$ cat src/rtl/snake_pkg.sv
// Shared types for the snake game: FSM state encoding and BCD digit width.
package snake_pkg;
  typedef enum logic [1:0] {
    IDLE  = 2'd0,
    PLAY  = 2'd1,
    PAUSE = 2'd2,
    OVER  = 2'd3
  } state_t;

  localparam int BCD_W = 4;
  localparam logic [BCD_W-1:0] BCD_NINE = 4'd9;
endpackage

$ cat src/rtl/bcd_counter2.sv
// Two-digit BCD up-counter that sticks at 99; clear wins over enable.
module bcd_counter2
  import snake_pkg::*;
(
  input  logic               VGA_clk,
  input  logic               rst_n,
  input  logic               clear,
  input  logic               enable,
  output logic [2*BCD_W-1:0] bcd
);
  logic [BCD_W-1:0] ones, tens;

  always_ff @(posedge VGA_clk or negedge rst_n) begin
    if (!rst_n) begin
      ones <= '0;
      tens <= '0;
    end else if (clear) begin
      ones <= '0;
      tens <= '0;
    end else if (enable && !(tens == BCD_NINE && ones == BCD_NINE)) begin
      if (ones == BCD_NINE) begin
        ones <= '0;
        tens <= tens + 1'b1;
      end else begin
        ones <= ones + 1'b1;
      end
    end
  end

  assign bcd = {tens, ones};
endmodule

$ cat src/rtl/game_controller.sv
// Snake game sequencer: run/pause/over FSM, move pacing from frame ticks,
// growth, scoring and speed-up on apples.
module game_controller
  import snake_pkg::*;
#(
  parameter int FRAMES_INIT   = 8,
  parameter int FRAMES_MIN    = 2,
  parameter int SPEEDUP_EVERY = 4,
  parameter int MAX_SIZE      = 31
) (
  input  logic       VGA_clk,
  input  logic       start,
  input  logic       frame_tick,
  input  logic       go,
  input  logic       pause,
  input  logic       lethal,
  input  logic       apple_hit,
  output logic       update,
  output logic       apple_respawn,
  output logic [4:0] size,
  output logic [7:0] score_bcd,
  output logic       game_over,
  output logic       win,
  output logic [1:0] state
);
  localparam int PW = (FRAMES_INIT < 2) ? 1 : $clog2(FRAMES_INIT + 1);
  localparam int SW = (SPEEDUP_EVERY < 2) ? 1 : $clog2(SPEEDUP_EVERY + 1);

  state_t         st;
  logic [PW-1:0]  period, frame_cnt;
  logic [SW-1:0]  speed_cnt;
  logic [4:0]     size_r;
  logic           update_r, respawn_r, win_r, over_r;

  logic play, eat, eat_win, leave, wrap, move, start_game;

  // Lethal dominates everything; the winning apple also ends the game.
  assign play       = (st == PLAY);
  assign eat        = play && apple_hit && !lethal;
  assign eat_win    = eat && (size_r == 5'(MAX_SIZE - 1));
  assign leave      = play && (lethal || eat_win || pause);
  assign wrap       = (frame_cnt >= period - 1'b1);
  assign move       = play && frame_tick && !leave && wrap;
  assign start_game = (st == IDLE || st == OVER) && go;

  always_ff @(posedge VGA_clk or negedge start) begin
    if (!start) begin
      st        <= IDLE;
      size_r    <= 5'd1;
      period    <= PW'(FRAMES_INIT);
      frame_cnt <= '0;
      speed_cnt <= '0;
      update_r  <= 1'b0;
      respawn_r <= 1'b0;
      win_r     <= 1'b0;
      over_r    <= 1'b0;
    end else begin
      update_r  <= move;
      respawn_r <= eat && !eat_win;
      case (st)
        IDLE, OVER: if (go) begin
          st        <= PLAY;
          over_r    <= 1'b0;
          win_r     <= 1'b0;
          size_r    <= 5'd1;
          period    <= PW'(FRAMES_INIT);
          frame_cnt <= '0;
          speed_cnt <= '0;
        end
        PLAY: begin
          if (lethal) begin
            st     <= OVER;
            over_r <= 1'b1;
            win_r  <= 1'b0;
          end else begin
            if (apple_hit) begin
              size_r <= size_r + 1'b1;
              if (speed_cnt == SW'(SPEEDUP_EVERY - 1)) begin
                speed_cnt <= '0;
                if (period > PW'(FRAMES_MIN)) period <= period - 1'b1;
              end else begin
                speed_cnt <= speed_cnt + 1'b1;
              end
            end
            if (eat_win) begin
              st     <= OVER;
              over_r <= 1'b1;
              win_r  <= 1'b1;
            end else if (pause) begin
              st <= PAUSE;
            end
            // Ticks landing on a departure from PLAY are dropped entirely.
            if (frame_tick && !leave) frame_cnt <= wrap ? '0 : frame_cnt + 1'b1;
          end
        end
        PAUSE: if (pause) st <= PLAY;
      endcase
    end
  end

  bcd_counter2 u_score (
    .VGA_clk (VGA_clk),
    .rst_n   (start),
    .clear   (start_game),
    .enable  (eat),
    .bcd     (score_bcd)
  );

  assign update        = update_r;
  assign apple_respawn = respawn_r;
  assign size          = size_r;
  assign game_over     = over_r;
  assign win           = win_r;
  assign state         = st;
endmodule

$ cat config.mk
export PLATFORM = asap7
export DESIGN_NAME = game_controller
export DESIGN_NICKNAME = d
export VERILOG_FILES = /design/src/rtl/snake_pkg.sv /design/src/rtl/bcd_counter2.sv /design/src/rtl/game_controller.sv
export SDC_FILE = /design/constraint.sdc
export NUM_CORES = 1
export LEC_CHECK = 0
export BUFFER_PORTS_ARGS = -buffer_cell BUFx2_ASAP7_75t_R
export CAP_MARGIN = 5
export CORE_MARGIN = 2
export CORE_UTILIZATION = 50
export CORNER = WC
export CTS_BUF_LIST = BUFx4_ASAP7_75t_R BUFx8_ASAP7_75t_R BUFx16f_ASAP7_75t_R
export CTS_CLUSTER_DIAMETER = 5
export DETAILED_ROUTE_END_ITERATION = 8
export GPL_ROUTABILITY_DRIVEN = 0
export PLACE_DENSITY = 0.8
export SLEW_MARGIN = 20
export SYNTH_ARGS = -nofsm -noshare
export SYNTH_HDL_FRONTEND = slang
export SYNTH_SLANG_ARGS = --single-unit
$ cat constraint.sdc
# times in ps, capacitances in fF
create_clock -name VGA_clk -period 430 [get_ports VGA_clk]
set_clock_uncertainty 10 [all_clocks]
set_input_delay 86 -clock VGA_clk [delete_from_list [all_inputs] [get_ports VGA_clk]]
set_output_delay 86 -clock VGA_clk [all_outputs]
set_load 2 [all_outputs]
---- Word-level counts from Yosys, hierarchy flattened ----
Index checks and enable logic that the tools add are counted.
word-level totals
  flip-flop bits (word level) ............. 30
  input bits .............................. 7
  output and inout port bits .............. 19
  word-level logic and storage cells ...... 103
operators by class
  $add $sub $neg .......................... 6
  order comparisons ....................... 2
  equality and inequality tests ........... 16
  multiplexer cells ....................... 38
  reductions and logical operators ........ 30
operator list
  kind                                                count
  2-to-1 mux 4 bit                                    15
  case mux 4 bit (2 select lines)                     2
  2-to-1 mux 5 bit                                    3
  adder 4 x 1 -> 4 bit, second input constant         3
  logical AND 1 bit                                   12
  2-to-1 mux 3 bit                                    4
  2-to-1 mux 2 bit                                    5
  case mux 5 bit (2 select lines)                     1
  equality test 4 bit, second input constant          2
  != test 2 bit, second input constant                4
  AND reduction 4 bit                                 2
  != test 2 x 1 -> 1 bit, second input constant       3
  case mux 2 bit (3 select lines)                     1
  case mux 3 bit (2 select lines)                     1
  AND reduction 3 bit                                 2
  AND reduction 6 bit                                 1
  nonzero test 2 bit                                  3
  adder 5 x 1 -> 5 bit, second input constant         1
  equality test 5 bit, second input constant          1
  equality test 2 bit, second input constant          2
  greater-or-equal comparator 4 bit                   1
  > comparator 4 x 2 -> 1 bit, second input constant  1
  logical NOT 1 bit                                   4
  2-to-1 mux 1 bit                                    4
  other kinds (11)                                    14

---- Depth between registers and ports, before layout ----
Gate-level depths: netlist of run 1.
  word-level depth ........................ 12
  gate-level depth with buffers ........... 8
  gate-level depth less buffers ........... 6

---- Cells and area by module ----
Synthesis of run 1 repeated with hierarchy kept, for this count alone.
second synthesis, totals
  cell total of the unflattened synthesis .. 203
  area total of the unflattened synthesis .. 28.052 um^2
by module, submodules not included
  module           instances  cells an instance  area each (um^2)  seq. area each (um^2)
  game_controller  1          149                20.704            8.340
  bcd_counter2     1          54                 7.348             3.033

---- Least setup slack after synthesis of run 1 ----
Ideal clock, no wire load.
  path kind ............................... reg-to-reg
  from .................................... register st[1] (netlist: state[1])
  to ...................................... register u_score.tens[2]
  setup time .............................. 10.9 ps
  arrival time ............................ 445.8 ps
  data required time ...................... 409.1 ps
  slack ................................... -36.7 ps
  cell stages (with the launch flop) ...... 8
  path buffers ............................ 1
  clock period less this slack ............ 466.7 ps
  path through ............................ DFFASRHQNx1 > INVx5 > OR4x2 > OR3x2 > AND2x4 > AO21x1 > AO32x1 > BUFx3
between the ends
  cells in the longest elaborated chain, start to end .. 6
  elaborated cells between the ends (all ways) .. 12
ends and longest elaborated chain
  element                          RTL line               RTL
  from (decl)                      game_controller.sv:29  state_t st;
  from (signal assigned)           game_controller.sv:48  st <= IDLE;
  from (signal assigned)           game_controller.sv:62  st <= PLAY;
  from (signal assigned)           game_controller.sv:72  st <= OVER;
  equality test 2 x 1 -> 1 bit     game_controller.sv:38  assign play = (st == PLAY);
  logical AND 1 bit (2 in series)  game_controller.sv:39  assign eat = play && apple_hit && !lethal;
  logical AND 1 bit                bcd_counter2.sv:20     end else if (enable && !(tens == BCD_NINE && ones == BCD_NINE)) begin
  nonzero test 2 bit (no line)     -
  AND reduction 2 bit (no line)    -
  to (signal assigned)             bcd_counter2.sv:23     tens <= tens + 1'b1;
  to (decl)                        bcd_counter2.sv:11     logic [BCD_W-1:0] ones, tens;
Several ways; a longest one is shown, not always the timed one.
A chain may end at the register's enable or synchronous reset.

---- Worst setup path in the final report of run 1 ----
  from .................................... register period[1]
  to ...................................... register frame_cnt[2]
between the ends
  cells in the longest elaborated chain, start to end .. 6
ends and longest elaborated chain
  element                            RTL line               RTL
  from (decl)                        game_controller.sv:30  logic [PW-1:0] period, frame_cnt;
  from (signal assigned)             game_controller.sv:50  period <= PW'(FRAMES_INIT);
  from (signal assigned)             game_controller.sv:66  period <= PW'(FRAMES_INIT);
  from (signal assigned)             game_controller.sv:80  if (period > PW'(FRAMES_MIN)) period <= period - 1'b1;
  subtractor 4 x 1 -> 4 bit          game_controller.sv:42  assign wrap = (frame_cnt >= period - 1'b1);
  greater-or-equal comparator 4 bit  game_controller.sv:42
  2-to-1 mux 4 bit (2 in series)     game_controller.sv:93  if (frame_tick && !leave) frame_cnt <= wrap ? '0 : frame_cnt + 1'b1;
  2-to-1 mux 4 bit                   game_controller.sv:71  if (lethal) begin
  case mux 4 bit (2 select lines)    game_controller.sv:60  case (st)
  to (signal assigned)               game_controller.sv:93
  to (decl)                          game_controller.sv:30
Every way passes these cells. The select of a mux whose other input is x is not followed.

==> summary.txt, run 1 <==
vias in the first global route: 1,902
FF+latch count, synth: 30
M4 wire length: 57 um
Cell variety after synth: 36
Compound-Gate Fraction of Synth Area: 22.7%
Sequential Area: 11.4 um^2
P&R area growth vs syn: 28.1%
M2 WL: 182 um
first-pass GRT wire length: 836 um
worst r2r src: period[1]
Tot Pwr: 0.332 mW
sequential share of power: 26.5%
final wirelength: 514 um
Final Cycle Share: 101%
Setup crit start kind: flop
die area: 130 um^2
register area share after synthesis: 41.7%
synthesized cell area: 27.3 um^2
total track usage: 4.96%
post-synthesis average cell area: 0.135 um^2
hold_buf cts: 0
Crit Path Category: reg2reg
Tightest Pin Transition: 188 ps
Post-Syn Instances: 202
CP most frequent cell: OA211x2
Core Rows: 26
WP data required: 492 ps
CP Max Fanout: 5
asr flop ratio synth: 100%
Overflow after GRT: 0
Max-cap violations: 0
Fin. Hold Viols: 0
total length of routed M3 wires: 256 um
core area: 51.2 um^2
Final Cell Area: 35.0 um^2
Fill cells: 277
CP Capture Type: flop
Clock power frac: 14.1%
# setup viols final: 1
Initial Util: 53.3%
Relative slew margins: 41.3%
main combinational cell family by area after synthesis: simple AND/OR/NAND/NOR gates
post-route antenna net violation count: 0
via/cell ratio: 6.01
PwrDens: 9500 nW/um^2
setup ws final: -3.21 ps
xor/xnor share of the synthesized area: 3.53%
# diodes: 0
Pins Over Slew Limit: 0
Worst VDD drop: 2.75 mV
CTS clk-pin slew, worst paths: 30 ps
simple-gate portion of the synthesized area: 23.8%
fmax: 2.31 GHz
WP data arrival: 495 ps
Routed wire per std cell: 1.49 um
TritonCTS clock tree: built
Comb pwr share: 59.4%
P_sw: 0.137 mW
leakage: 374 nW
failing checks: negative setup slack
TritonCTS buffer count: 5
DRT Pass-1 Iters: 3
Yosys Warn Count: 1
Multi-input gate area: 13.7 um^2
adder-cell share of the synthesized area: 0%
CTS Buffer Depth: 2
CTS Sinks: 30
outcome: finished, violations left
nets@finish: 299
Port-buffer cells: 25
pin count of the biggest net entering global routing: 28
instance area after placement: 33.7 um^2
Die X: 11.4 um
HPWL after DPL: 400 um
Sw Ratio: 41.1%
RSZ-0062 raised after global routing: true
I/O pin count: 26
Internal: 0.195 mW
H-tree depth: 2
Via Count: 2,074
Clk Latency, worst-skew pair: 78 ps
CP startpoint: period[1]
chip height: 11.4 um
initial drt markers: 69
Final min period: 433 ps
TNS Setup: -3.21 ps
share of cells above drive strength 1: 39.9%
CP Cell Sequence: NAND2x1, XNOR2x2, OA211x2, OA31x2, OA211x2, AO22x1
Hold Path Class: in2async
clock root buffer: BUFx4
CP max stage cell: DFFASRHQNx1
max incr delay on CP: 115 ps
dominant synthesized flop cell: DFFASRHQNx1
DRC: 0
==> per-layer routing <==
| layer | vias to the layer above | track usage [%] | share of wire [%] |
|---|---|---|---|
| M1 | 831 | - | - |
| M2 | 1117 | 10.2 | 35 |
| M3 | 107 | 9.90 | 50 |
| M4 | 19 | 2.60 | 11 |
| M5 | 0 | 1.43 | 3.5 |
| M6 | 0 | 0 | 0 |
| M7 | - | 0 | 0 |
==> layout by cell type, fill, tap and decap left out, types with 3 or more instances in the layout <==
cell type and n:
OR4x1 3, AND4x1 4, INVx2 3, OR2x2 3, AOI21x1 5, AND3x1 10, OA21x2 8, AO21x1 13
TIEHIx1 30, AO32x1 3, NAND2x1 7, OAI21x1 7, OR3x1 9, AND2x2 13, BUFx2 56, OA211x2 6
BUFx3 4, INVx1 32, BUFx4 5, NOR2x1 12, DFFASRHQNx1 30, XNOR2x2 6
==> cell families (layout without fill, tap and decap cells) <==
family,count (synthesis),count (layout)
other,1,30
DFF,30,30
xor gates and xnor gates,6,6
and+or+nand+nor,69,69
AOI/OAI and AO/OA,53,53
buffers and inverters,43,105
==> worst max-delay path, delay by kind of cell (launching register included) <==
kind	cells	cell delay, ps
flip-flops	1	115
XOR/XNOR	1	63
AND/OR/NAND/NOR	1	40
AO/OA/AOI/OAI	4	202
==> flip-flops by register name, summed over array words and instances (netlist names) <==
signal and count:
game_over 1, u_score.ones 4, win 1, frame_cnt 4
u_score.tens 4, state 2, speed_cnt 3, update 1
size 5, apple_respawn 1, period 4
==> synth_stat cells, types with 2 or more instances <==
master,count,share of area (%)
INVx1,33,5.3
OAI21x1,7,3.0
NOR3x1,2,1.2
NAND2x1,7,2.2
BUFx2,4,1.1
DFFASRHQNx1,30,42
OR5x1,2,0.85
OR4x1,3,1.1
INVx2,2,0.43
BUFx3,3,0.96
AO22x1,2,0.96
AO21x1,14,4.5
OAI22x1,2,1.1
XNOR2x2,6,3.5
OR3x1,9,2.9
AO32x1,3,1.3
AND3x1,10,3.2
AOI21x1,5,2.1
NOR2x1,12,3.8
OA211x2,6,2.6
AND4x1,4,1.5
AND2x2,13,4.2
OA21x2,8,3.0
OR2x2,3,0.96
==> power groups by stage <==
| stage | sequential [mW] | combinational, mW | clock [mW] |
|---|---|---|---|
| 2_1_floorplan | 0.0907 | 0.145 | 0 |
| 3_3_place_gp | 0.0895 | 0.190 | 0 |
| 3_5_place_dp | 0.0899 | 0.191 | 0 |
| 4_1_cts | 0.0887 | 0.193 | 0.0476 |
| 5_1_grt | 0.0895 | 0.207 | 0.0492 |
| 6_report | 0.0881 | 0.197 | 0.0468 |
==> repair_timing <==
action / in CTS / in global routing
resized for setup: 0 / 3
endpoints found under the hold margin: 0 / 0
pin swaps: 1 / 2
setup buffers: 1 / 4
endpoints found under the setup margin: 1 / 10
==> final cells by class <==
class / count / area share [%]
Tap cell: 52 / 4.34
Inverter: 36 / 4.80
Sequential cell: 30 / 32.5
Clock inverter: 2 / 0.417
Timing Repair Buffer: 61 / 13.1
Clock buffer: 6 / 1.96
Tie cell: 30 / 3.75
Multi-Input combinational cell: 128 / 39.1
==> worst paths after layout <==
check | endpoint | slack [ps] | cells past startpoint
max in group asynchronous | u_score.ones[1] | 268 | 2
min in group VGA_clk | game_over | 41 | 3
worst max register to register | frame_cnt[2] | -3 | 6
worst max-delay path | frame_cnt[2] | -3 | 6
worst min-delay path | u_score.ones[0] | 28 | 1
worst min register to register | game_over | 77 | 1
==> per-stage QoR <==
step | util [%] | setup WS (ps) | hold slack [ps] | std cells
after floorplan | - | -36.6 | 33.2 | 231
after global placement | 65.8 | 6.82 | 75.0 | 332
after global routing | 68.3 | -11.4 | 30.2 | 345
after CTS | 67.6 | -3.13 | 29.2 | 341
after detailed placement | 65.8 | -1.58 | 74.9 | 332
final | 68.3 | -3.21 | 27.6 | 345
Power figures use the tool's default switching activity.
==> inputs of run 2 (changes only) <==
--- a/config.mk
+++ b/config.mk
@@ -8,13 +8,13 @@
 export BUFFER_PORTS_ARGS = -buffer_cell BUFx2_ASAP7_75t_R
 export CAP_MARGIN = 5
 export CORE_MARGIN = 2
-export CORE_UTILIZATION = 50
+export CORE_UTILIZATION = 53
 export CORNER = WC
 export CTS_BUF_LIST = BUFx4_ASAP7_75t_R BUFx8_ASAP7_75t_R BUFx16f_ASAP7_75t_R
 export CTS_CLUSTER_DIAMETER = 5
 export DETAILED_ROUTE_END_ITERATION = 8
 export GPL_ROUTABILITY_DRIVEN = 0
-export PLACE_DENSITY = 0.8
+export PLACE_DENSITY = 0.83
 export SLEW_MARGIN = 20
 export SYNTH_ARGS = -nofsm -noshare
 export SYNTH_HDL_FRONTEND = slang
==> summary.txt, run 2 (synthesis results as in run 1) <==
vias in the first global route: 1,964
H-tree depth: 2
HPWL after DPL: 420 um
CTS Sinks: 30
die area: 125 um^2
share of cells above drive strength 1: 40.0%
failing checks: negative setup slack
Overflow after GRT: 0
Worst VDD drop: 2.52 mV
via/cell ratio: 6.22
FF-to-FF setup slack: -3 ps
DRT Pass-1 Iters: 2
placed cell count: 335
setup ws final: -3.19 ps
WP data arrival: 495 ps
non-filler cells, final: 345
nets@finish: 301
WP buf/inv: 0
Final Cell Area: 35.2 um^2
# diodes: 0
Largest register FFs: 5
CP Cell Sequence: NAND2x1, XNOR2x2, OA211x2, OA31x2, OA211x2, AO22x2
chip height: 11.2 um
Tightest Pin Transition: 208 ps
clock root buffer: BUFx4
CP Max Fanout: 5
family with the most delay on the worst path: compound AO/OA/AOI/OAI gates
Die X: 11.2 um
CTS clk-pin slew, worst paths: 28 ps
Fill cells: 255
critical path depth: 6
Final Cycle Share: 101%
RSZ-0062 raised after global routing: true
Max-cap violations: 0
most common cell after layout, fill and taps aside: BUFx2
instance area after placement: 34.2 um^2
pin count of the biggest net entering global routing: 31
worst r2r src: period[1]
Via Count: 2,146
Relative slew margins: 34.9%
hold_buf cts: 0
worst reg-to-reg path cell count: 6
Fin. Hold Viols: 0
Final min period: 433 ps
core area: 47.7 um^2
max incr delay on CP: 116 ps
pre-CTS setup slack: -1.01 ps
Crit Path Category: reg2reg
first-pass GRT wire length: 880 um
WP data required: 492 ps
Hold Path Class: in2async
leakage: 380 nW
initial drt markers: 52
TNS Setup: -3.19 ps
# setup viols final: 1
TritonCTS clock tree: built
total track usage: 5.39%
CP most frequent cell: OA211x2
fmax: 2.31 GHz
Routed wire per std cell: 1.55 um
Initial Util: 57.2%
TritonCTS buffer count: 5
Setup crit start kind: flop
M2 WL: 190 um
r2r endpoint: frame_cnt[2]
total length of routed M3 wires: 273 um
CTS Buffer Depth: 2
M4 wire length: 59 um
Core Rows: 25
final wirelength: 534 um
CP max stage cell: DFFASRHQNx1
post-route antenna net violation count: 0
most frequent cells in the layout: BUFx2, INVx1, DFFASRHQNx1, TIEHIx1, AO21x1
outcome: finished, violations left
DRC: 0
Clk Latency, worst-skew pair: 78 ps
CP Capture Type: flop
I/O pin count: 26
Pins Over Slew Limit: 0
PwrDens: 9750 nW/um^2
P&R area growth vs syn: 28.9%
Port-buffer cells: 25
run 2: area by class of cell:
class	instances	area, um^2	area share [%]
Timing Repair Buffer	63	4.86	13.8
Clock inverter	1	0.0583	0.166
Tie cell	30	1.31	3.73
Clock buffer	7	0.787	2.24
Multi-Input combinational cell	128	13.7	38.9
Tap cell	50	1.46	4.14
Sequential cell	30	11.4	32.3
Inverter	36	1.66	4.72
run 2: what timing repair did:
item                       CTS  global route
setup endpoints to repair    1             7
gates resized for setup      1             1
pin swaps                    0             3
setup buffers                1             1
cloned                       0             0
run 2: how the worst max path moves through the flow:
stage	startpoint	endpoint	slack [ps]
final	period[1]	frame_cnt[2]	-3
after global routing	period[1]	frame_cnt[2]	-10
after CTS	period[1]	frame_cnt[2]	0.4
after detailed placement	period[0]	frame_cnt[2]	-1
after global placement	period[0]	frame_cnt[2]	7
after floorplan	state[1]	u_score.tens[2]	-37
run 2: routing by layer:
layer  part of all wire [%]  global-route usage (%)  vias up
M7                        0                       0        -
M6                        0                       0        0
M5                      2.1                    1.19        0
M4                       11                    2.55       20
M3                       51                    11.1      120
M2                       36                    11.3     1171
M1                        -                       -      835
run 2: power by group:
group          switching, mW  total (mW)  internal [mW]
registers             0.0144      0.0870         0.0726
logic                  0.102       0.208          0.105
clock network         0.0220      0.0481         0.0261
total                  0.139       0.343          0.204
run 2: stage by stage:
stage	hold WS, ps	total power [mW]	utilization [%]
final	35.1	0.343	73.7
after global routing	40.4	0.356	73.7
after CTS	37.1	0.342	73.5
after detailed placement	74.2	0.293	71.5
after global placement	74.9	0.289	71.5
after floorplan	33.2	0.235	-
==> inputs of run 3 (changes only) <==
--- a/config.mk
+++ b/config.mk
@@ -14,8 +14,9 @@
 export CTS_CLUSTER_DIAMETER = 5
 export DETAILED_ROUTE_END_ITERATION = 8
 export GPL_ROUTABILITY_DRIVEN = 0
+export GPL_TIMING_DRIVEN = 0
 export PLACE_DENSITY = 0.83
-export SLEW_MARGIN = 20
+export SETUP_SLACK_MARGIN = 5.0
 export SYNTH_ARGS = -nofsm -noshare
 export SYNTH_HDL_FRONTEND = slang
 export SYNTH_SLANG_ARGS = --single-unit
==> summary.txt, run 3 (synthesis results as in run 1) <==
# diodes: 0
P&R area growth vs syn: 30.3%
Hold Path Class: in2async
Max-cap violations: 0
total track usage: 5.29%
TritonCTS clock tree: built
final wirelength: 540 um
CTS Buffer Depth: 2
Initial Util: 57.2%
Multi-input gate area: 13.8 um^2
M4 wire length: 58 um
Tightest Pin Transition: 211 ps
PwrDens: 9760 nW/um^2
core area: 47.7 um^2
leakage: 395 nW
Core Rows: 25
# setup viols final: 1
H-tree depth: 2
initial drt markers: 73
most common cell after layout, fill and taps aside: BUFx2
Die X: 11.2 um
Fin. Hold Viols: 0
via/cell ratio: 6.23
Routed wire per std cell: 1.57 um
Clk Latency, worst-skew pair: 78 ps
fmax: 2.31 GHz
most frequent cells in the layout: BUFx2, INVx1, DFFASRHQNx1, TIEHIx1, AO21x1
Pins Over Slew Limit: 0
Sequential Area: 11.4 um^2
outcome: finished, violations left
first-pass GRT wire length: 860 um
TNS Setup: -3.68 ps
DRT Pass-1 Iters: 4
vias in the first global route: 1,910
share of cells above drive strength 1: 41.7%
CP startpoint: size[1]
CP Capture Type: flop
TritonCTS buffer count: 5
Setup crit start kind: flop
total length of routed M3 wires: 277 um
placed cell count: 306
HPWL after DPL: 372 um
Final min period: 434 ps
non-filler cells, final: 345
RSZ-0062 raised after global routing: true
Fill cells: 266
Largest register FFs: 5
worst reg-to-reg path cell count: 6
M2 WL: 189 um
Tot Pwr: 0.347 mW
FF-to-FF setup slack: -4 ps
Final Cycle Share: 101%
post-route antenna net violation count: 0
DRC: 0
clock root buffer: BUFx4
Worst VDD drop: 2.49 mV
die area: 125 um^2
I/O pin count: 26
worst r2r src: size[1]
WP data required: 470 ps
CTS Sinks: 30
Crit Path Category: reg2reg
WP data arrival: 474 ps
setup ws final: -3.68 ps
CP Max Fanout: 4
pin count of the biggest net entering global routing: 31
Port-buffer cells: 25
chip height: 11.2 um
Relative slew margins: 34.0%
CTS clk-pin slew, worst paths: 29 ps
Via Count: 2,149
r2r endpoint: frame_cnt[1]
failing checks: negative setup slack
Overflow after GRT: 0
nets@finish: 301
[run 3: changes by cell type in the layout (fill, tap and decap cells not counted), moves of 2 or more]
cell    delta
INVx1      -2
INVx2      +2
BUFx3      +5
BUFx2      -7
BUFx6f     +2
[run 3: cell type report]
cell class	count	area share (%)
Buffer	6	1.52
Clock buffer	7	2.21
Tap cell	50	4.10
Clock inverter	1	0.164
Multi-Input combinational cell	128	38.9
Tie cell	30	3.69
Inverter	36	4.75
Sequential cell	30	32.0
Timing Repair Buffer	57	12.7
[run 3: per-layer routing]
metal  vias to the layer above  track usage (%)  share of wire, %
M1                         835                -                 -
M2                        1183             10.9                35
M3                         113             10.9                51
M4                          18             2.68                11
M5                           0             1.26               2.6
M6                           0                0                 0
M7                           -                0                 0
[run 3: what timing repair did]
action | 4_1_cts | 5_1_grt
setup buffers | 22 | 10
endpoints found under the hold margin | 0 | 0
hold buffers | 0 | 0
resized for setup | 10 | 7
endpoints found under the setup margin | 18 | 12
pin swaps | 11 | 14
[run 3: worst max path at each step]
stage                      endpoint  slack (ps)  cells past startpoint
detailed placement  u_score.tens[2]         -51                      7
finish                 frame_cnt[1]          -4                      6
CTS                    frame_cnt[1]         -10                      6
floorplan           u_score.tens[2]         -37                      7
global placement    u_score.tens[2]         -51                      7
global route           frame_cnt[1]         -13                      6
[run 3: metrics by stage]
step | util (%) | hold WS, ps | cell area, um^2 | worst slack (ps)
after global placement | 66.7 | 75.5 | 31.8 | -50.5
after floorplan | - | 33.2 | 28.6 | -36.6
after detailed placement | 66.7 | 75.1 | 31.8 | -51.0
after global routing | 74.5 | 38.6 | 35.6 | -13.4
after CTS | 72.6 | 36.4 | 34.7 | -9.81
final | 74.5 | 33.8 | 35.6 | -3.68
[run 3: where the power goes]
group,internal [mW],switching (mW),total (mW)
Clock,0.0261,0.0217,0.0479
Sequential,0.0726,0.0156,0.0883
Combinational,0.109,0.102,0.211
Total,0.207,0.139,0.347
[run 3: critical path: stages (launching register included)]
cell and delay, ps:
DFFASRHQNx1 110, NOR2x1 32, AND4x2 34, OR5x1 94, NAND2x1 32, OA211x2 51
AO211x2 43
